--- src/rtl/mode_counter_pkg.sv ---
// -----------------------------------------------------------------------------
// mode_counter_pkg
//   Shared types and constants for the mode_counter block.
//   - cnt_state_t : control FSM states (idle / running / one-shot finished)
//   - CNT_UP / CNT_DOWN : encoding of the latched count direction
//   - ps_width()  : register width for a 0..n-1 counter, never below 1 bit
// -----------------------------------------------------------------------------
package mode_counter_pkg;

    typedef enum logic [1:0] {
        CNT_IDLE = 2'd0,
        CNT_RUN  = 2'd1,
        CNT_DONE = 2'd2
    } cnt_state_t;

    localparam logic CNT_UP   = 1'b0;
    localparam logic CNT_DOWN = 1'b1;

    // Width of a counter that must hold values 0..n-1 (1 bit minimum so a
    // divide-by-1 prescaler still has a legal register).
    function automatic int unsigned ps_width(input int unsigned n);
        return (n > 32'd1) ? $clog2(n) : 32'd1;
    endfunction

endpackage

--- src/rtl/mode_counter_if.sv ---
// -----------------------------------------------------------------------------
// mode_counter_if
//   Control/status bundle of mode_counter. Clock and reset stay plain ports
//   on the counter itself.
//   Parameter: CNT_W - width of the count and load-value buses.
//   Signals:
//     i_start    start/restart pulse        i_stop     abort to idle
//     i_en       step enable (pause when 0) i_dir      0 up / 1 down (at start)
//     i_load     parallel load strobe       i_load_val load value
//     o_cnt      current count              o_tc       terminal-count pulse
//     o_done     one-shot finished (level)  o_busy     counter running
//   Modports: master drives the controls, slave is the counter.
// -----------------------------------------------------------------------------
interface mode_counter_if #(
    parameter int CNT_W = 5
);
    logic             i_start;
    logic             i_stop;
    logic             i_en;
    logic             i_dir;
    logic             i_load;
    logic [CNT_W-1:0] i_load_val;
    logic [CNT_W-1:0] o_cnt;
    logic             o_tc;
    logic             o_done;
    logic             o_busy;

    modport master (
        output i_start, i_stop, i_en, i_dir, i_load, i_load_val,
        input  o_cnt, o_tc, o_done, o_busy
    );

    modport slave (
        input  i_start, i_stop, i_en, i_dir, i_load, i_load_val,
        output o_cnt, o_tc, o_done, o_busy
    );
endinterface

--- src/rtl/mode_counter_prescaler.sv ---
// -----------------------------------------------------------------------------
// cnt_prescaler
//   Divides enabled cycles by PRESCALE. The internal counter walks
//   0..PRESCALE-1 on every cycle with i_en high and holds while i_en is low.
//   o_tick is high on an enabled cycle in which the counter sits at
//   PRESCALE-1, i.e. once every PRESCALE enabled cycles.
//   Parameter: PRESCALE - enabled cycles per tick (>= 1)
//   Ports:
//     i_clk  clock
//     i_rst  asynchronous active-high reset
//     i_clr  synchronous clear (wins over i_en)
//     i_en   count enable
//     o_tick step qualifier for the parent counter
// -----------------------------------------------------------------------------
module cnt_prescaler
    import mode_counter_pkg::*;
#(
    parameter int PRESCALE = 4
) (
    input  logic i_clk,
    input  logic i_rst,
    input  logic i_clr,
    input  logic i_en,
    output logic o_tick
);
    localparam int unsigned        PS_W    = ps_width(PRESCALE);
    localparam logic [PS_W-1:0]    PS_LAST = PS_W'(PRESCALE - 1);
    localparam logic [PS_W-1:0]    PS_ONE  = PS_W'(1);

    logic [PS_W-1:0] ps_r;
    logic            at_last_s;

    assign at_last_s = (ps_r == PS_LAST);

    // Enabled-cycle counter with clear priority and wrap at PRESCALE-1
    always_ff @(posedge i_clk or posedge i_rst) begin
        if (i_rst) begin
            ps_r <= '0;
        end else if (i_clr) begin
            ps_r <= '0;
        end else if (i_en) begin
            if (at_last_s) begin
                ps_r <= '0;
            end else begin
                ps_r <= ps_r + PS_ONE;
            end
        end else begin
            ps_r <= ps_r;
        end
    end

    assign o_tick = i_en & at_last_s;

endmodule

--- src/rtl/mode_counter.sv ---
// -----------------------------------------------------------------------------
// mode_counter
//   Parametrised up/down event counter with start/stop, loop or one-shot
//   operation, parallel load and a registered terminal-count pulse.
//   Parameters:
//     MAX_CNT  count modulus, values 0..MAX_CNT-1 (>= 2)
//     LOOP     1 = wrap at terminal and keep running, 0 = one-shot
//     CNT_W    count width, 2**CNT_W >= MAX_CNT
//     PRESCALE enabled cycles per step when CNT_PRESCALE_EN is defined
//   Build option:
//     CNT_PRESCALE_EN - when defined, a cnt_prescaler gates every step so the
//     count moves once per PRESCALE enabled RUN cycles; otherwise the count
//     moves on every enabled RUN cycle.
//   Ports:
//     i_clk  clock
//     i_rst  asynchronous active-high reset
//     bus    mode_counter_if.slave (controls in, o_cnt/o_tc/o_done/o_busy out)
//   Per-cycle priority: stop > load > start > step.
// -----------------------------------------------------------------------------
module mode_counter
    import mode_counter_pkg::*;
#(
    parameter int   MAX_CNT  = 32,
    parameter logic LOOP     = 1'b1,
    parameter int   CNT_W    = $clog2(MAX_CNT),
    parameter int   PRESCALE = 4
) (
    input  logic          i_clk,
    input  logic          i_rst,
    mode_counter_if.slave bus
);
    localparam logic [CNT_W-1:0] CNT_MAX_V = CNT_W'(MAX_CNT - 1);
    localparam logic [CNT_W-1:0] CNT_ONE_V = CNT_W'(1);

    // Elaboration-time parameter sanity checks
    if (MAX_CNT < 2) begin : g_bad_max_cnt
        $error("mode_counter: MAX_CNT must be at least 2");
    end
    if ((2 ** CNT_W) < MAX_CNT) begin : g_bad_cnt_w
        $error("mode_counter: CNT_W too narrow for MAX_CNT");
    end
    if (PRESCALE < 1) begin : g_bad_prescale
        $error("mode_counter: PRESCALE must be at least 1");
    end

    cnt_state_t       state_r;
    cnt_state_t       state_nxt_s;
    logic [CNT_W-1:0] cnt_r;
    logic [CNT_W-1:0] cnt_nxt_s;
    logic             dir_r;
    logic             dir_nxt_s;
    logic             tc_r;
    logic             tc_nxt_s;
    logic             busy_r;
    logic             done_r;

    logic             tick_s;
    logic             step_s;
    logic             at_term_s;
    logic [CNT_W-1:0] restart_val_s;
    logic [CNT_W-1:0] load_clamp_s;

`ifdef CNT_PRESCALE_EN
    logic ps_clr_s;

    // Any control event or leaving RUN restarts the step interval from zero.
    assign ps_clr_s = bus.i_stop | bus.i_load | bus.i_start | (state_r != CNT_RUN);

    cnt_prescaler #(
        .PRESCALE (PRESCALE)
    ) u_prescaler (
        .i_clk  (i_clk),
        .i_rst  (i_rst),
        .i_clr  (ps_clr_s),
        .i_en   (bus.i_en),
        .o_tick (tick_s)
    );
`else
    assign tick_s = 1'b1;
`endif

    // Terminal and restart values follow the direction latched at start.
    assign at_term_s     = (dir_r == CNT_DOWN) ? (cnt_r == '0) : (cnt_r == CNT_MAX_V);
    assign restart_val_s = (dir_r == CNT_DOWN) ? CNT_MAX_V : '0;
    assign load_clamp_s  = (bus.i_load_val > CNT_MAX_V) ? CNT_MAX_V : bus.i_load_val;
    assign step_s        = (state_r == CNT_RUN) & bus.i_en & tick_s;

    // Next state, next count, direction latch and terminal pulse, in priority order
    always_comb begin
        state_nxt_s = state_r;
        cnt_nxt_s   = cnt_r;
        dir_nxt_s   = dir_r;
        tc_nxt_s    = 1'b0;

        if (bus.i_stop) begin
            state_nxt_s = CNT_IDLE;
            cnt_nxt_s   = '0;
        end else if (bus.i_load) begin
            cnt_nxt_s = load_clamp_s;
            // A load revives a finished one-shot; idle and running keep their state.
            if (state_r == CNT_DONE) begin
                state_nxt_s = CNT_RUN;
            end else begin
                state_nxt_s = state_r;
            end
        end else if (bus.i_start) begin
            dir_nxt_s   = bus.i_dir;
            cnt_nxt_s   = (bus.i_dir == CNT_DOWN) ? CNT_MAX_V : '0;
            state_nxt_s = CNT_RUN;
        end else if (step_s) begin
            if (at_term_s) begin
                tc_nxt_s = 1'b1;
                if (LOOP) begin
                    cnt_nxt_s = restart_val_s;
                end else begin
                    cnt_nxt_s   = cnt_r;
                    state_nxt_s = CNT_DONE;
                end
            end else if (dir_r == CNT_DOWN) begin
                cnt_nxt_s = cnt_r - CNT_ONE_V;
            end else begin
                cnt_nxt_s = cnt_r + CNT_ONE_V;
            end
        end else begin
            state_nxt_s = state_r;
        end

        // An unreachable state encoding falls back to a clean idle.
        case (state_r)
            CNT_IDLE, CNT_RUN, CNT_DONE: begin
                dir_nxt_s = dir_nxt_s;
            end
            default: begin
                state_nxt_s = CNT_IDLE;
                cnt_nxt_s   = '0;
                tc_nxt_s    = 1'b0;
            end
        endcase
    end

    // State, datapath and output registers; busy/done registered from next state
    always_ff @(posedge i_clk or posedge i_rst) begin
        if (i_rst) begin
            state_r <= CNT_IDLE;
            cnt_r   <= '0;
            dir_r   <= CNT_UP;
            tc_r    <= 1'b0;
            busy_r  <= 1'b0;
            done_r  <= 1'b0;
        end else begin
            state_r <= state_nxt_s;
            cnt_r   <= cnt_nxt_s;
            dir_r   <= dir_nxt_s;
            tc_r    <= tc_nxt_s;
            busy_r  <= (state_nxt_s == CNT_RUN);
            done_r  <= (state_nxt_s == CNT_DONE);
        end
    end

    assign bus.o_cnt  = cnt_r;
    assign bus.o_tc   = tc_r;
    assign bus.o_busy = busy_r;
    assign bus.o_done = done_r;

endmodule

--- src/flat_wrapper.sv ---
// flat-port wrapper written by rule: the top's interface ports become plain ports
module mode_counter_flat import mode_counter_pkg::*;
#(
    parameter int   MAX_CNT  = 32,
    parameter logic LOOP     = 1'b1,
    parameter int   CNT_W    = $clog2(MAX_CNT),
    parameter int   PRESCALE = 4
)
  (i_clk, i_rst, bus_i_start, bus_i_stop, bus_i_en, bus_i_dir, bus_i_load, bus_i_load_val, bus_o_cnt, bus_o_tc, bus_o_done, bus_o_busy);
  mode_counter_if #(.CNT_W(CNT_W)) bus_i ();
  input  logic i_clk;
  input  logic i_rst;
  input wire logic [$bits(bus_i.i_start)-1:0] bus_i_start;
  input wire logic [$bits(bus_i.i_stop)-1:0] bus_i_stop;
  input wire logic [$bits(bus_i.i_en)-1:0] bus_i_en;
  input wire logic [$bits(bus_i.i_dir)-1:0] bus_i_dir;
  input wire logic [$bits(bus_i.i_load)-1:0] bus_i_load;
  input wire logic [$bits(bus_i.i_load_val)-1:0] bus_i_load_val;
  output wire logic [$bits(bus_i.o_cnt)-1:0] bus_o_cnt;
  output wire logic [$bits(bus_i.o_tc)-1:0] bus_o_tc;
  output wire logic [$bits(bus_i.o_done)-1:0] bus_o_done;
  output wire logic [$bits(bus_i.o_busy)-1:0] bus_o_busy;
  assign bus_i.i_start = bus_i_start;
  assign bus_i.i_stop = bus_i_stop;
  assign bus_i.i_en = bus_i_en;
  assign bus_i.i_dir = bus_i_dir;
  assign bus_i.i_load = bus_i_load;
  assign bus_i.i_load_val = bus_i_load_val;
  assign bus_o_cnt = bus_i.o_cnt;
  assign bus_o_tc = bus_i.o_tc;
  assign bus_o_done = bus_i.o_done;
  assign bus_o_busy = bus_i.o_busy;
  mode_counter #(.MAX_CNT(MAX_CNT), .LOOP(LOOP), .CNT_W(CNT_W), .PRESCALE(PRESCALE)) u_core (.i_clk(i_clk), .i_rst(i_rst), .bus(bus_i));
endmodule
--- config.mk ---
export PLATFORM = ihp-sg13g2
export DESIGN_NAME = mode_counter_flat
export DESIGN_NICKNAME = d
export VERILOG_FILES = /design/src/rtl/mode_counter_pkg.sv /design/src/rtl/mode_counter_if.sv /design/src/rtl/mode_counter_prescaler.sv /design/src/rtl/mode_counter.sv /design/src/flat_wrapper.sv
export SDC_FILE = /design/constraint.sdc
export NUM_CORES = 1
export LEC_CHECK = 0
export ABC_CLOCK_PERIOD_IN_PS = 800
export BUFFER_PORTS_ARGS = -buffer_cell sg13g2_buf_2
export CAP_MARGIN = 20
export CORE_AREA = 17 17 80 83
export DETAILED_ROUTE_END_ITERATION = 16
export DIE_AREA = 0 0 97 100
export PLACE_DENSITY = 0.54
export SKIP_CTS_REPAIR_TIMING = 1
export SLEW_MARGIN = 20
export SYNTH_ARGS = -nofsm -noshare
export SYNTH_HDL_FRONTEND = slang
export SYNTH_HIERARCHICAL = 1
export SYNTH_SLANG_ARGS = --single-unit
export TNS_END_PERCENT = 10
--- constraint.sdc ---
create_clock -name i_clk -period 0.8 [get_ports i_clk]
set_input_delay 0.08 -clock i_clk [delete_from_list [all_inputs] [get_ports i_clk]]
set_output_delay 0.08 -clock i_clk [all_outputs]
set_load 0.1 [all_outputs]
==> metrics.yaml <==
worst_setup_path:
  cp_slowest_cell: "dfrbpq_2"
  critPathBufInv: 1
  cp_num_cells: 6
  worstPathMaxFanout: 6
  cpPeakStageDelay_ns: 0.22
  cp-end-kind: "register"
  worstSetupPathType: "reg -> reg"
  crit_family: "simple AND/OR/NAND/NOR gates"
  endpoint: "u_core/bus.o_cnt[4]"
  startpoint_type: "register"
  path_cells: "nand2_2 > a221oi_1 > buf_2 > nand3_1 > or2_1 > nand3_1"
  r2r_cells: 6
  cp.required_ns: 0.85
  rr_endpoint: "u_core/bus.o_cnt[4]"
  cpMostUsedCell: "nand3_1"
  reg2reg_slack_ns: -0.08
  cp.arrival_ns: 0.93
  cp-startpoint: "u_core/state_r[0]"
  r2r_start: "u_core/state_r[0]"
route:
  dr.first_iter.drc_count: 20
  metal4_wirelength_um: 36
  antenna_left: 0
  drt_pass1_iterations: 4
  wl_per_cell_um: 21.1
  top_layer: "Metal4"
  wl_um: 2490
  route.detailed.drc: 0
  wl_metal2_um: 1470
  wl_metal3_um: 975
  vias_per_cell: 5.34
  via_count: 630
placed_design:
  globalplace.congestion: 0.458
  port-buffer-count: 19
  hpwl_um: 2060
  placedCellCount: 114
  place_area_mm2: 0.00146
global_routing:
  grt_pass1_wl_um: 4020
  grt_max_degree: 9
  grt_util_all_layers: 0.0397
  antenna_found_initial: 0
  grt_pass1_vias: 646
  overflow: 0
floorplanning:
  die_height_um: 100
  die_w_um: 97
  num_io_pins: 20
  fp.coreArea_mm2: 0.00377
  rows: 16
  nWellTaps: 0
  fp.dieArea_mm2: 0.00970
  initial_core_util: 0.301
synthesis:
  synth_area_mm2: 0.00114
  synthSimpleGateAreaFrac: 0.300
  synth-warning-count: 4
  ys_types: 24
  synthMuxAreaShare: 0.0638
  synth_comb_area_leader: "simple AND/OR/NAND/NOR gates"
  synth_compound_area_frac: 0.135
  synth_seq_cells: 9
  seq_area_frac_synth: 0.388
  synth_area_per_cell_um2: 14.8
  synth-xor-area-share: 0.0510
  synth_cells: 77
  syn-num-nets: 89
power_and_ir_drop:
  power_density_mw_per_mm2: 798
  p_leak_nw: 147
  ir_drop_v: 0.00410
final_layout:
  final_cells: 118
  seqCellArea_um2: 450
  fill_cells: 259
  antennaDiodeCount: 0
  nNetsFinal: 131
  final_util: 0.400
  drive_gt1_frac: 0.347
  mostFrequentLayoutCell: "buf_2"
  multiInputGateArea_um2: 633
  syn_to_final_growth_pct: 32.5
  mostFrequentLayoutCells: "buf_2, buf_1, o21ai_1"
  finalInstanceArea_mm2: 0.00151
cts:
  h-tree-depth: 1
  clk_latency_ns: 0.16
  numCtsBuffers: 3
  clkTransAtPathRegs_ns: 0.06
  clock_path_buffers: 2
  root_buffer: "buf_2"
  cts_tree: "done"
  clock_sinks: 9
sta:
  drv_fanout: 0
  grt_setup_unrepaired: "true"
  slew_headroom: 0.914
  setup_tns_ns: -0.325
  fin_crit_ns: 0.882
  tightestPinTransition_ns: 0.216
  setup_slack_ns: -0.0825
  fmax_mhz: 1130
  finalMaxSlewViolations: 0
  period_share: 1.10
  hold_slack_ns: 0.0614
  finClkSkew_ns: 0.00261
  hold_viol: 0
  finalSetupViolCount: 6
flow_run:
  drv_cap: 0
run_status:
  violations: "setup timing"
  status: "complete, but fails checks"
hold_path:
  hp-class: "in -> reg"
==> cell type report <==
cell class                      instances  area share
Clock buffer                            3      0.0181
Clock inverter                          1     0.00361
Inverter                                5      0.0193
Multi-Input combinational cell         60       0.420
Sequential cell                         9       0.298
Timing Repair Buffer                   40       0.241
==> metrics by stage <==
step,worst slack (ns),total power [mW]
3_5_place_dp,-0.0723,1.03
4_1_cts,-0.0910,1.20
5_1_grt,-0.159,1.27
6_report,-0.0825,1.20
3_3_place_gp,-0.0701,1.02
2_1_floorplan,-0.245,0.925
==> registers in the layout (all words and copies together) (netlist names) <==
name               count
u_core/bus.o_cnt       5
u_core/bus.o_done      1
u_core/bus.o_tc        1
u_core/dir_r           1
u_core/state_r         1
==> synth_stat cells <==
cell type,n,area [um^2]
a21oi_1,2,18.1
buf_8,1,23.6
a221oi_1,2,29.0
inv_1,4,21.8
nor4_2,1,21.8
dfrbpq_1,9,441
nand2_2,1,10.9
o21ai_1,7,63.5
and2_1,4,36.3
buf_2,2,18.1
nor2b_1,6,54.4
nand4_1,1,10.9
mux2_1,4,72.6
nor2_1,5,36.3
inv_2,1,7.26
a22oi_1,4,43.4
xor2_1,3,43.5
nand3_1,6,54.4
and2_2,1,10.9
nand2_1,6,43.5
or2_1,2,18.1
nor3_2,1,16.3
xnor2_1,1,14.5
nand2b_1,3,27.2
==> cell families after synthesis <==
family / count (synthesis)
flip-flops: 9
buffers and inverters: 8
XOR/XNOR: 4
multiplexers: 4
AO/OA/AOI/OAI: 15
AND/OR/NAND/NOR: 37
==> power by group <==
| group | internal (mW) | total [mW] | switching [mW] |
|---|---|---|---|
| clock network | 0.0783 | 0.180 | 0.102 |
| logic | 0.140 | 0.346 | 0.206 |
| registers | 0.654 | 0.677 | 0.0225 |
| total | 0.873 | 1.20 | 0.330 |
==> worst min-delay path by stage <==
stage	start	endpoint	slack (ns)	depth (start not counted)
after CTS	bus_i_stop	u_core/state_r[0]	0.05	2
final	bus_i_stop	u_core/state_r[0]	0.06	2
after global placement	bus_i_stop	u_core/state_r[0]	0.23	2
after floorplan	bus_i_stop	u_core/state_r[0]	0.13	1
after detailed placement	bus_i_stop	u_core/state_r[0]	0.23	2
after global routing	bus_i_stop	u_core/state_r[0]	0.05	2
==> layer usage <==
metal	vias to the layer above	GRT usage
Metal1	354	-
Metal2	265	0.113
Metal3	11	0.0547
Metal4	0	0
Metal5	-	0
Note: power is estimated with default switching activity, not from simulation.
